**config.mk**
```make
export PLATFORM = asap7
export DESIGN_NAME = alu_op_control
export DESIGN_NICKNAME = d
export VERILOG_FILES = /design/src/rtl/alu_op_control.sv
export SDC_FILE = /design/constraint.sdc
export NUM_CORES = 1
export LEC_CHECK = 0
export BUFFER_PORTS_ARGS = -buffer_cell BUFx4_ASAP7_75t_R
export CAP_MARGIN = 20
export CORE_AREA = 1 1 5.1 5.3
export CORNER = WC
export CTS_CLUSTER_DIAMETER = 15
export DETAILED_ROUTE_END_ITERATION = 8
export DIE_AREA = 0 0 6.1 6.3
export GPL_ROUTABILITY_DRIVEN = 0
export PLACE_DENSITY = 0.54
export SLEW_MARGIN = 20
export SYNTH_ARGS = -nofsm -noshare
export SYNTH_HDL_FRONTEND = slang
export SYNTH_SLANG_ARGS = --single-unit
export TNS_END_PERCENT = 5
```
**constraint.sdc**
```tcl
# times in ps, capacitances in fF
create_clock -name clk -period 240 [get_ports clk]
set_clock_uncertainty 5 [all_clocks]
set_input_delay 0 -clock clk [delete_from_list [all_inputs] [get_ports clk]]
set_output_delay 0 -clock clk [all_outputs]
set_load 1 [all_outputs]
```
**src/rtl/alu_op_control.sv**
```systemverilog
// alu_op_control
// Registered opcode -> ALU operation decoder for the 16-bit datapath.
// Each valid opcode is decoded combinationally and captured on the next
// rising edge, so the ALU sees the operation select one cycle later.
// When no opcode is valid, the operation select and illegal flag keep
// their last values and out_valid drops.
//
// Build option: ALUOP_ILLEGAL_TRAP_EN
//   defined   : unmapped opcodes (0111, 1110, 1111) give aluop = 111 (trap)
//               and illegal = 1.
//   undefined : unmapped opcodes give aluop = 000 (AND, harmless) and the
//               illegal output is held at 0. The port exists in both builds.

module alu_op_control (
  input  logic       clk,
  input  logic       rst_n,
  input  logic       in_valid,
  input  logic [3:0] opcode,
  output logic [2:0] aluop,
  output logic       out_valid,
  output logic       illegal
);

  localparam logic [2:0] ALU_AND  = 3'b000;
  localparam logic [2:0] ALU_OR   = 3'b001;
  localparam logic [2:0] ALU_NOR  = 3'b010;
  localparam logic [2:0] ALU_ADD  = 3'b011;
  localparam logic [2:0] ALU_SUB  = 3'b100;
  localparam logic [2:0] ALU_SLT  = 3'b101;
  localparam logic [2:0] ALU_TRAP = 3'b111;

`ifdef ALUOP_ILLEGAL_TRAP_EN
  localparam logic [2:0] ILL_ALUOP = ALU_TRAP;
  localparam logic       ILL_FLAG  = 1'b1;
`else
  localparam logic [2:0] ILL_ALUOP = ALU_AND;
  localparam logic       ILL_FLAG  = 1'b0;
`endif

  logic [2:0] dec_aluop;
  logic       dec_illegal;

  logic [2:0] aluop_q,     aluop_d;
  logic       illegal_q,   illegal_d;
  logic       out_valid_q, out_valid_d;

  // Pure opcode decode; everything not explicitly mapped is illegal.
  always_comb begin
    dec_aluop   = ILL_ALUOP;
    dec_illegal = ILL_FLAG;
    case (opcode)
      4'b0000: begin dec_aluop = ALU_AND; dec_illegal = 1'b0; end
      4'b0001: begin dec_aluop = ALU_OR;  dec_illegal = 1'b0; end
      4'b0010: begin dec_aluop = ALU_NOR; dec_illegal = 1'b0; end
      4'b0011: begin dec_aluop = ALU_ADD; dec_illegal = 1'b0; end
      4'b0100: begin dec_aluop = ALU_SUB; dec_illegal = 1'b0; end
      4'b0101: begin dec_aluop = ALU_SLT; dec_illegal = 1'b0; end
      // compare/subtract variant
      4'b0110: begin dec_aluop = ALU_SUB; dec_illegal = 1'b0; end
      // memory address calculation
      4'b1000, 4'b1001,
      4'b1010, 4'b1011: begin dec_aluop = ALU_ADD; dec_illegal = 1'b0; end
      // branch compare
      4'b1100, 4'b1101: begin dec_aluop = ALU_SUB; dec_illegal = 1'b0; end
      default: begin
        dec_aluop   = ILL_ALUOP;
        dec_illegal = ILL_FLAG;
      end
    endcase
  end

  // Capture a new decode only for valid opcodes; otherwise hold, so an
  // undefined opcode with in_valid low never reaches the outputs.
  always_comb begin
    aluop_d     = aluop_q;
    illegal_d   = illegal_q;
    out_valid_d = 1'b0;
    if (in_valid) begin
      aluop_d     = dec_aluop;
      illegal_d   = dec_illegal;
      out_valid_d = 1'b1;
    end
  end

  // Output registers with asynchronous active-low reset.
  always_ff @(posedge clk or negedge rst_n) begin
    if (!rst_n) begin
      aluop_q     <= ALU_AND;
      illegal_q   <= 1'b0;
      out_valid_q <= 1'b0;
    end else begin
      aluop_q     <= aluop_d;
      illegal_q   <= illegal_d;
      out_valid_q <= out_valid_d;
    end
  end

  assign aluop     = aluop_q;
  assign illegal   = illegal_q;
  assign out_valid = out_valid_q;

endmodule

```
==> results_dict.tcl, run 1 <==
set metrics [dict create \
    crit_start "aluop[1]$_DFFE_PN0P_" \
    numCtsBuffers 3 \
    clk_pin_slew_ps 16 \
    cp.buffers_inverters 2 \
    setup.worst_path.class "reg -> out" \
    routedWlPerCell_um 0.7922 \
    nets 56 \
    critPathCaptureType "primary output" \
    cts_tree "done" \
    gr-total-overflow 0 \
    crit_arrival_ps 212 \
    max_freq_mhz 4612 \
    whs_ps 13.28 \
    clock_sinks 4 \
    p_seq_frac 0.338 \
    dp_hpwl_um 45.50 \
    drtAntennaViolNets 0 \
    yosys.area.top_type "DFFASRHQNx1" \
    cpMaxStageDelayCell "DFFASRHQNx1" \
    worstMarginPinSlew_ps 58.22 \
    grt_pass1_wl_um 102 \
    worst-path-max-fanout 2 \
    grt_pass1_vias 256 \
    synth_area_per_cell_sq_um 0.1458 \
    num_vias 253 \
    switching_share 0.2754 \
    grt.total_usage 0.02388 \
    startpoint_type "flop" \
    h-tree-depth 1 \
    period_share 0.9034 \
    die_w_um 6.100 \
    r2r_start "aluop[1]$_DFFE_PN0P_" \
    clk_path_buf_depth 2 \
    row_count 15 \
    finalMaxSlewViolations 0 \
    syn2layout_area_growth_pct 88.16 \
    ir_drop_uv 1739 \
    setup_tns_ps 0 \
    powerDensity_nw_per_um2 7154 \
    combPwrFrac 0.293 \
    drt-initial-drc-count 0 \
    p_int_uw 31.23 \
    ys_seq_elements 4 \
    netlist_area_sq_um 3.208 \
    setup_viol 0 \
    critPathMaxStageDelay_ps 104 \
    wl_um 61 \
    clock_latency_ps 49 \
    synth.top_cells.by_area "DFFASRHQNx1 47%, OAI22x1 9.1%, AO31x2 7.3%" \
    drt-pass1-iter-count 1 \
    ys_seq_area_frac 0.4727 \
    p_leak_uw 0.05509 \
    die_h_um 6.300 \
    die-area_sq_um 38.43 \
    synth.distinct_cells 13 \
    status "completed" \
    period_needed_ps 216.8 \
    synth.top_cell.area_share 0.4727 \
    drv_cap 0 \
    hold_viol_final 0 \
    io_pins 12 \
    required_ps 235 \
    drc 0 \
    p_sw_uw 11.89 \
    relSlewSlack 0.8181 \
    syn_inst 22 \
    grt_max_degree 8 \
    crit_chain "INVx1 -> BUFx4" \
    crit_family "flip-flops" \
    p_clk_frac 0.369 \
    ys.warnings.count 1 \
    rsz0062_at_grt "false" \
    final_layout_size_suffix_gt1_frac 0.6170 \
    diodes 0 \
    hp-class "in -> async" \
    io_buffer_count 10 \
    coreArea_sq_um 16.40 \
    vias_per_cell 3.286 \
    root_buffer "BUFx2" \
    floorplan.initialDensity 0.1956 \
]
==> logic make-up (layout without fill, tap and decap cells) <==
kind of cell | Yosys count | in the layout | share of synthesized area
and+or+nand+nor | 3 | 3 | 0.1000
DFF | 4 | 4 | 0.4727
other | 2 | 5 | 0.02727
AOI/OAI and AO/OA | 6 | 6 | 0.2636
buffers and inverters | 7 | 29 | 0.1364
==> worst paths after layout <==
kind	endpoint	slack (ps)	depth (start not counted)
min in group clk	aluop[1]$_DFFE_PN0P_	15	4
worst max register to register	aluop[1]$_DFFE_PN0P_	44	2
max in group asynchronous	aluop[0]$_DFFE_PN0P_	199	4
worst max-delay path	aluop[1]	23	2
worst min-delay path	aluop[2]$_DFFE_PN0P_	13	4
worst min register to register	aluop[0]$_DFFE_PN0P_	104	2
==> cells in the mapped netlist <==
cell and number:
NOR2x2 1, DFFASRHQNx1 4, BUFx2 1, TIELOx1 1, OAI22x1 2, AO31x2 1
OR2x2 1, OA21x2 2, BUFx6f 1, TIEHIx1 1, OAI21x1 1, INVx1 5
NAND2x1 1
==> registers in the layout, summed over array words and instances, names as in the netlist <==
name       cells
aluop          3
out_valid      1
==> cell type report <==
type	count	area, sq um
clock buffers	3	0.2187
repair buffers	21	1.823
well taps	30	0.8748
flip-flops and latches	4	1.516
multi-input cells	9	1.166
fillers	92	10.37
inverters	5	0.2187
tie cells	5	0.2187
==> worst min-delay path, stage by stage <==
cell and delay, ps:
BUFx2 19, BUFx2 23, BUFx4 30, BUFx2 32
==> power groups by stage <==
stage	Clock [uW]	Sequential (uW)	Combinational, uW
after floorplan	0	14.7	5.27
after global placement	0	14.8	9.95
after detailed placement	0	14.8	9.98
after CTS	15.7	14.6	12.7
after global routing	17.0	14.7	13.3
final	15.9	14.6	12.7
==> routing by layer <==
metal | wire [um] | global-route usage
M6 | 0 | 0
M3 | 26 | 0.03906
M2 | 21 | 0.03605
M4 | 7 | 0.01261
M5 | 6 | 0.03264
M7 | 0 | 0
==> layout by cell type, fill, tap and decap left out, drive strengths merged <==
| master | synthesis | routed |
|---|---|---|
| OAI22 | 2 | 2 |
| OR2 | 1 | 1 |
| TIEHI | 1 | 4 |
| OAI21 | 1 | 1 |
| BUF | 2 | 24 |
| DFFASRHQN | 4 | 4 |
| NAND2 | 1 | 1 |
| TIELO | 1 | 1 |
| NOR2 | 1 | 1 |
| AO31 | 1 | 1 |
| OA21 | 2 | 2 |
| INV | 5 | 5 |
==> through the flow <==
step	area, sq um	utilization	power (uW)	setup slack [ps]	instances
after floorplan	3.339	-	19.93	48.14	25
after global placement	5.016	0.3058	24.75	44.78	63
after detailed placement	5.016	0.3058	24.78	43.33	63
after CTS	6.036	0.3680	43.00	21.08	77
after global routing	6.036	0.3680	45.03	14.14	77
final	6.036	0.3680	43.18	23.18	77
==> timing repair <==
action                                  CTS  global route
hold endpoints to repair                  8             0
hold buffers                             11             0
gates resized for setup                   0             0
setup buffers                             0             0
endpoints found under the setup margin    0             0
(Power assumes the default switching activity.)
==> run 2: changes to the inputs <==
clock period = 210 ps   (was 240 ps; I/O delays follow)
==> results_dict.tcl, run 2 (synthesis gave the netlist of run 1 again) <==
set metrics [dict create \
    status "complete, but fails checks" \
    worstMarginPinSlew_ps 52.26 \
    placed_area_sq_um 5.016 \
    largest_register_ffs 3 \
    cts_tree "done" \
    cpMaxStageDelayCell "DFFASRHQNx1" \
    routedWlPerCell_um 0.8667 \
    coreArea_sq_um 16.40 \
    cp.buffers_inverters 1 \
    layout_commonest_cell "BUFx2" \
    h-tree-depth 1 \
    hp-class "in -> reg" \
    drt-initial-drc-count 0 \
    crit_family "flip-flops" \
    crit_chain "BUFx3 -> NOR2x2 -> AO31x2" \
    gr-total-overflow 0 \
    final_layout_size_suffix_gt1_frac 0.6000 \
    ir_drop_uv 1952 \
    hold_viol_final 0 \
    wl_um 65 \
    nFillCells 94 \
    clock_sinks 4 \
    relSlewSlack 0.8367 \
    nets 54 \
    floorplan.initialDensity 0.1956 \
    mostFrequentLayoutCells "11 x BUFx2, 8 x BUFx4, 5 x INVx1" \
    io_pins 12 \
    vias_per_cell 3.413 \
    reg2reg_depth 3 \
    num_vias 256 \
    design_area_sq_um 5.934 \
    required_ps 224 \
    die-area_sq_um 38.43 \
    critPathCaptureType "flop" \
    drv_cap 0 \
    hold_depth 2 \
    setup_tns_ps -3.973 \
    crit_arrival_ps 228 \
    setup.worst_path.class "reg -> reg" \
    rsz0062_at_grt "true" \
    period_share 1.016 \
    grt_pass1_vias 269 \
    regArea_sq_um 1.516 \
    grt_pass1_wl_um 109 \
    clk_pin_slew_ps 16 \
    powerDensity_nw_per_um2 8361 \
    crit_cells 3 \
    violations "negative setup slack" \
    diodes 0 \
    dp_hpwl_um 45.50 \
    startpoint_type "flop" \
    clock_latency_ps 49 \
    finalMaxSlewViolations 0 \
    placed_cells 63 \
    root_buffer "BUFx2" \
    setup_viol 2 \
    syn2layout_area_growth_pct 84.98 \
    drt-pass1-iter-count 1 \
    numCtsBuffers 3 \
    grt.total_usage 0.02542 \
    max_freq_mhz 4685 \
    setup_ws_ps -3.455 \
    drtAntennaViolNets 0 \
    period_needed_ps 213.5 \
    die_h_um 6.300 \
    clk_path_buf_depth 2 \
    worst-path-max-fanout 2 \
    fin_cells 75 \
    die_w_um 6.100 \
    grt_max_degree 5 \
    drc 0 \
    multi_input_area_sq_um 1.166 \
    row_count 15 \
    p_leak_uw 0.05411 \
    critPathMaxStageDelay_ps 90 \
    io_buffer_count 10 \
]
[run 2: changes by cell type in the layout (fill, tap and decap cells not counted), sizes merged]
cell,before,now
BUF,24,22
[run 2: metrics by stage]
stage,setup WS (ps),utilization,total power [uW],hold WS (ps)
detailed placement,13.33,0.3058,28.31,-3.483
global route,-12.68,0.3618,51.82,0.07769
CTS,-3.999,0.3609,49.10,4.146
global placement,14.76,0.3058,28.28,-3.577
floorplan,18.14,-,22.77,-33.25
finish,-3.455,0.3618,49.61,2.408
[run 2: power breakdown]
| part | switching, uW | internal (uW) | total [uW] | leakage (uW) |
|---|---|---|---|---|
| logic | 5.80 | 8.99 | 14.8 | 0.0420 |
| clock network | 7.15 | 11.2 | 18.3 | 0.00283 |
| registers | 0.972 | 15.5 | 16.4 | 0.00930 |
[run 2: worst paths after layout]
kind	from	endpoint	slack (ps)
worst max-delay path	aluop[1]$_DFFE_PN0P_	aluop[1]$_DFFE_PN0P_	-3
worst min-delay path	in_valid	out_valid$_DFF_PN0_	2
worst max register to register	aluop[1]$_DFFE_PN0P_	aluop[1]$_DFFE_PN0P_	-3
worst min register to register	aluop[0]$_DFFE_PN0P_	aluop[0]$_DFFE_PN0P_	104
max in group asynchronous	rst_n	aluop[0]$_DFFE_PN0P_	169
min in group asynchronous	rst_n	aluop[2]$_DFFE_PN0P_	13
[run 2: what timing repair did]
item | 4_1_cts | 5_1_grt
setup buffers | 1 | 0
endpoints found under the hold margin | 8 | 0
endpoints found under the setup margin | 2 | 3
gates resized for setup | 1 | 1
hold buffers | 8 | 0
[run 2: metal layers]
metal  global-route usage  wire, um  part of all wire  vias to the layer above
M5                0.03156         5             0.077                        0
M1                      -         -                 -                      107
M7                      0         0                 0                        -
M6                      0         0                 0                        0
M2                0.03708        20              0.31                      123
M3                0.04394        29              0.45                       20
M4                0.01491        10              0.15                        6
[run 2: layout make-up]
type / instances / share of cell area
inverters: 5 / 0.03686
tie cells: 5 / 0.03686
well taps: 30 / 0.1474
multi-input cells: 9 / 0.1966
clock buffers: 3 / 0.03686
flip-flops and latches: 4 / 0.2555
repair buffers: 19 / 0.2899
==> run 3: changes to the inputs <==
REMOVE_ABC_BUFFERS = 1   (was not set)
==> results_dict.tcl, run 3 (synthesis gave the netlist of run 1 again) <==
set metrics [dict create \
    status "complete, but fails checks" \
    violations "negative setup slack" \
    critPathMaxStageDelay_ps 91 \
    relSlewSlack 0.8423 \
    placed_area_sq_um 5.016 \
    floorplan.initialDensity 0.1956 \
    crit_cells 3 \
    diodes 0 \
    grt_max_degree 5 \
    multi_input_area_sq_um 1.166 \
    drt-pass1-iter-count 1 \
    die_w_um 6.100 \
    ir_drop_uv 1578 \
    placed_cells 63 \
    cpMaxStageDelayCell "DFFASRHQNx1" \
    drc 0 \
    io_buffer_count 10 \
    h-tree-depth 1 \
    setup_viol 1 \
    period_share 1.019 \
    hp-class "in -> reg" \
    clk_path_buf_depth 2 \
    numCtsBuffers 3 \
    critPathCaptureType "flop" \
    clock_sinks 4 \
    fin_cells 75 \
    power_uw 48.74 \
    hold_depth 2 \
    mostFrequentLayoutCells "11 x BUFx2, 8 x BUFx4, 5 x INVx1" \
    final_layout_size_suffix_gt1_frac 0.6000 \
    drt-initial-drc-count 0 \
    nets 54 \
    grt_pass1_vias 268 \
    dp_worst_setup_slack_ps 13.44 \
    wl_um 59 \
    worstMarginPinSlew_ps 50.48 \
    setup_ws_ps -3.942 \
    vias_per_cell 3.333 \
    clock_latency_ps 49 \
    drv_cap 0 \
    p_leak_uw 0.05411 \
    layout_commonest_cell "BUFx2" \
    design_area_sq_um 5.934 \
    reg2reg_depth 3 \
    root_buffer "BUFx2" \
    startpoint_type "flop" \
    powerDensity_nw_per_um2 8213 \
    syn2layout_area_growth_pct 84.98 \
    die_h_um 6.300 \
    hold_viol_final 0 \
    crit_arrival_ps 228 \
    crit_family "flip-flops" \
    dp_hpwl_um 48.10 \
    drtAntennaViolNets 0 \
    rsz0062_at_grt "true" \
    crit_chain "BUFx3 -> NOR2x2 -> AO31x2" \
    period_needed_ps 213.9 \
    num_vias 250 \
    routedWlPerCell_um 0.7867 \
    cts_tree "done" \
    grt_pass1_wl_um 103 \
    nFillCells 98 \
    die-area_sq_um 38.43 \
    row_count 15 \
    grt.total_usage 0.02369 \
    clk_pin_slew_ps 14 \
    setup.worst_path.class "reg -> reg" \
    io_pins 12 \
    required_ps 225 \
    finalMaxSlewViolations 0 \
    regArea_sq_um 1.516 \
    max_freq_mhz 4674 \
    coreArea_sq_um 16.40 \
    gr-total-overflow 0 \
    largest_register_ffs 3 \
    cp.buffers_inverters 1 \
    utilization 0.3618 \
    worst-path-max-fanout 2 \
]
run 3: cell type report:
cell class	instances	area share
timing repair buffer	19	0.2899
sequential	4	0.2555
multi-input combinational	9	0.1966
tap	30	0.1474
clock buffer	3	0.03686
inverter	5	0.03686
tie	5	0.03686
run 3: report_power, final:
part / switching (uW) / leakage (uW) / internal (uW)
combinational: 5.66 / 0.0420 / 8.99
clock: 6.42 / 0.00283 / 11.2
sequential: 0.977 / 0.00930 / 15.5
total: 13.1 / 0.0541 / 35.6
run 3: metal layers:
layer	share of wire	global-route usage	wire length, um
M7	0	0	0
M5	0.017	0.01741	1
M2	0.31	0.03913	18
M3	0.42	0.03336	25
M6	0	0	0
M4	0.22	0.03211	13
run 3: path summary, 6_finish.rpt:
check,from,endpoint,slack (ps)
min in group asynchronous,rst_n,out_valid$_DFF_PN0_,15
hold / removal,in_valid,out_valid$_DFF_PN0_,4
setup reg to reg,aluop[1]$_DFFE_PN0P_,aluop[1]$_DFFE_PN0P_,-4
max in group asynchronous,rst_n,aluop[2]$_DFFE_PN0P_,168
setup / recovery,aluop[1]$_DFFE_PN0P_,aluop[1]$_DFFE_PN0P_,-4
hold reg to reg,aluop[2]$_DFFE_PN0P_,aluop[2]$_DFFE_PN0P_,102
run 3: stage by stage:
stage,TNS [ps],hold WS (ps)
2_1_floorplan,0,-33.25
3_3_place_gp,0,-3.491
3_5_place_dp,0,-3.318
4_1_cts,-5.339,3.941
5_1_grt,-19.09,3.957
6_report,-3.942,4.131
run 3: repair_timing:
| action | 4_1_cts | 5_1_grt |
|---|---|---|
| setup endpoints to repair | 3 | 3 |
| setup buffers | 1 | 0 |
| hold endpoints to repair | 8 | 0 |
| hold buffers | 8 | 0 |
| gates resized for setup | 2 | 0 |
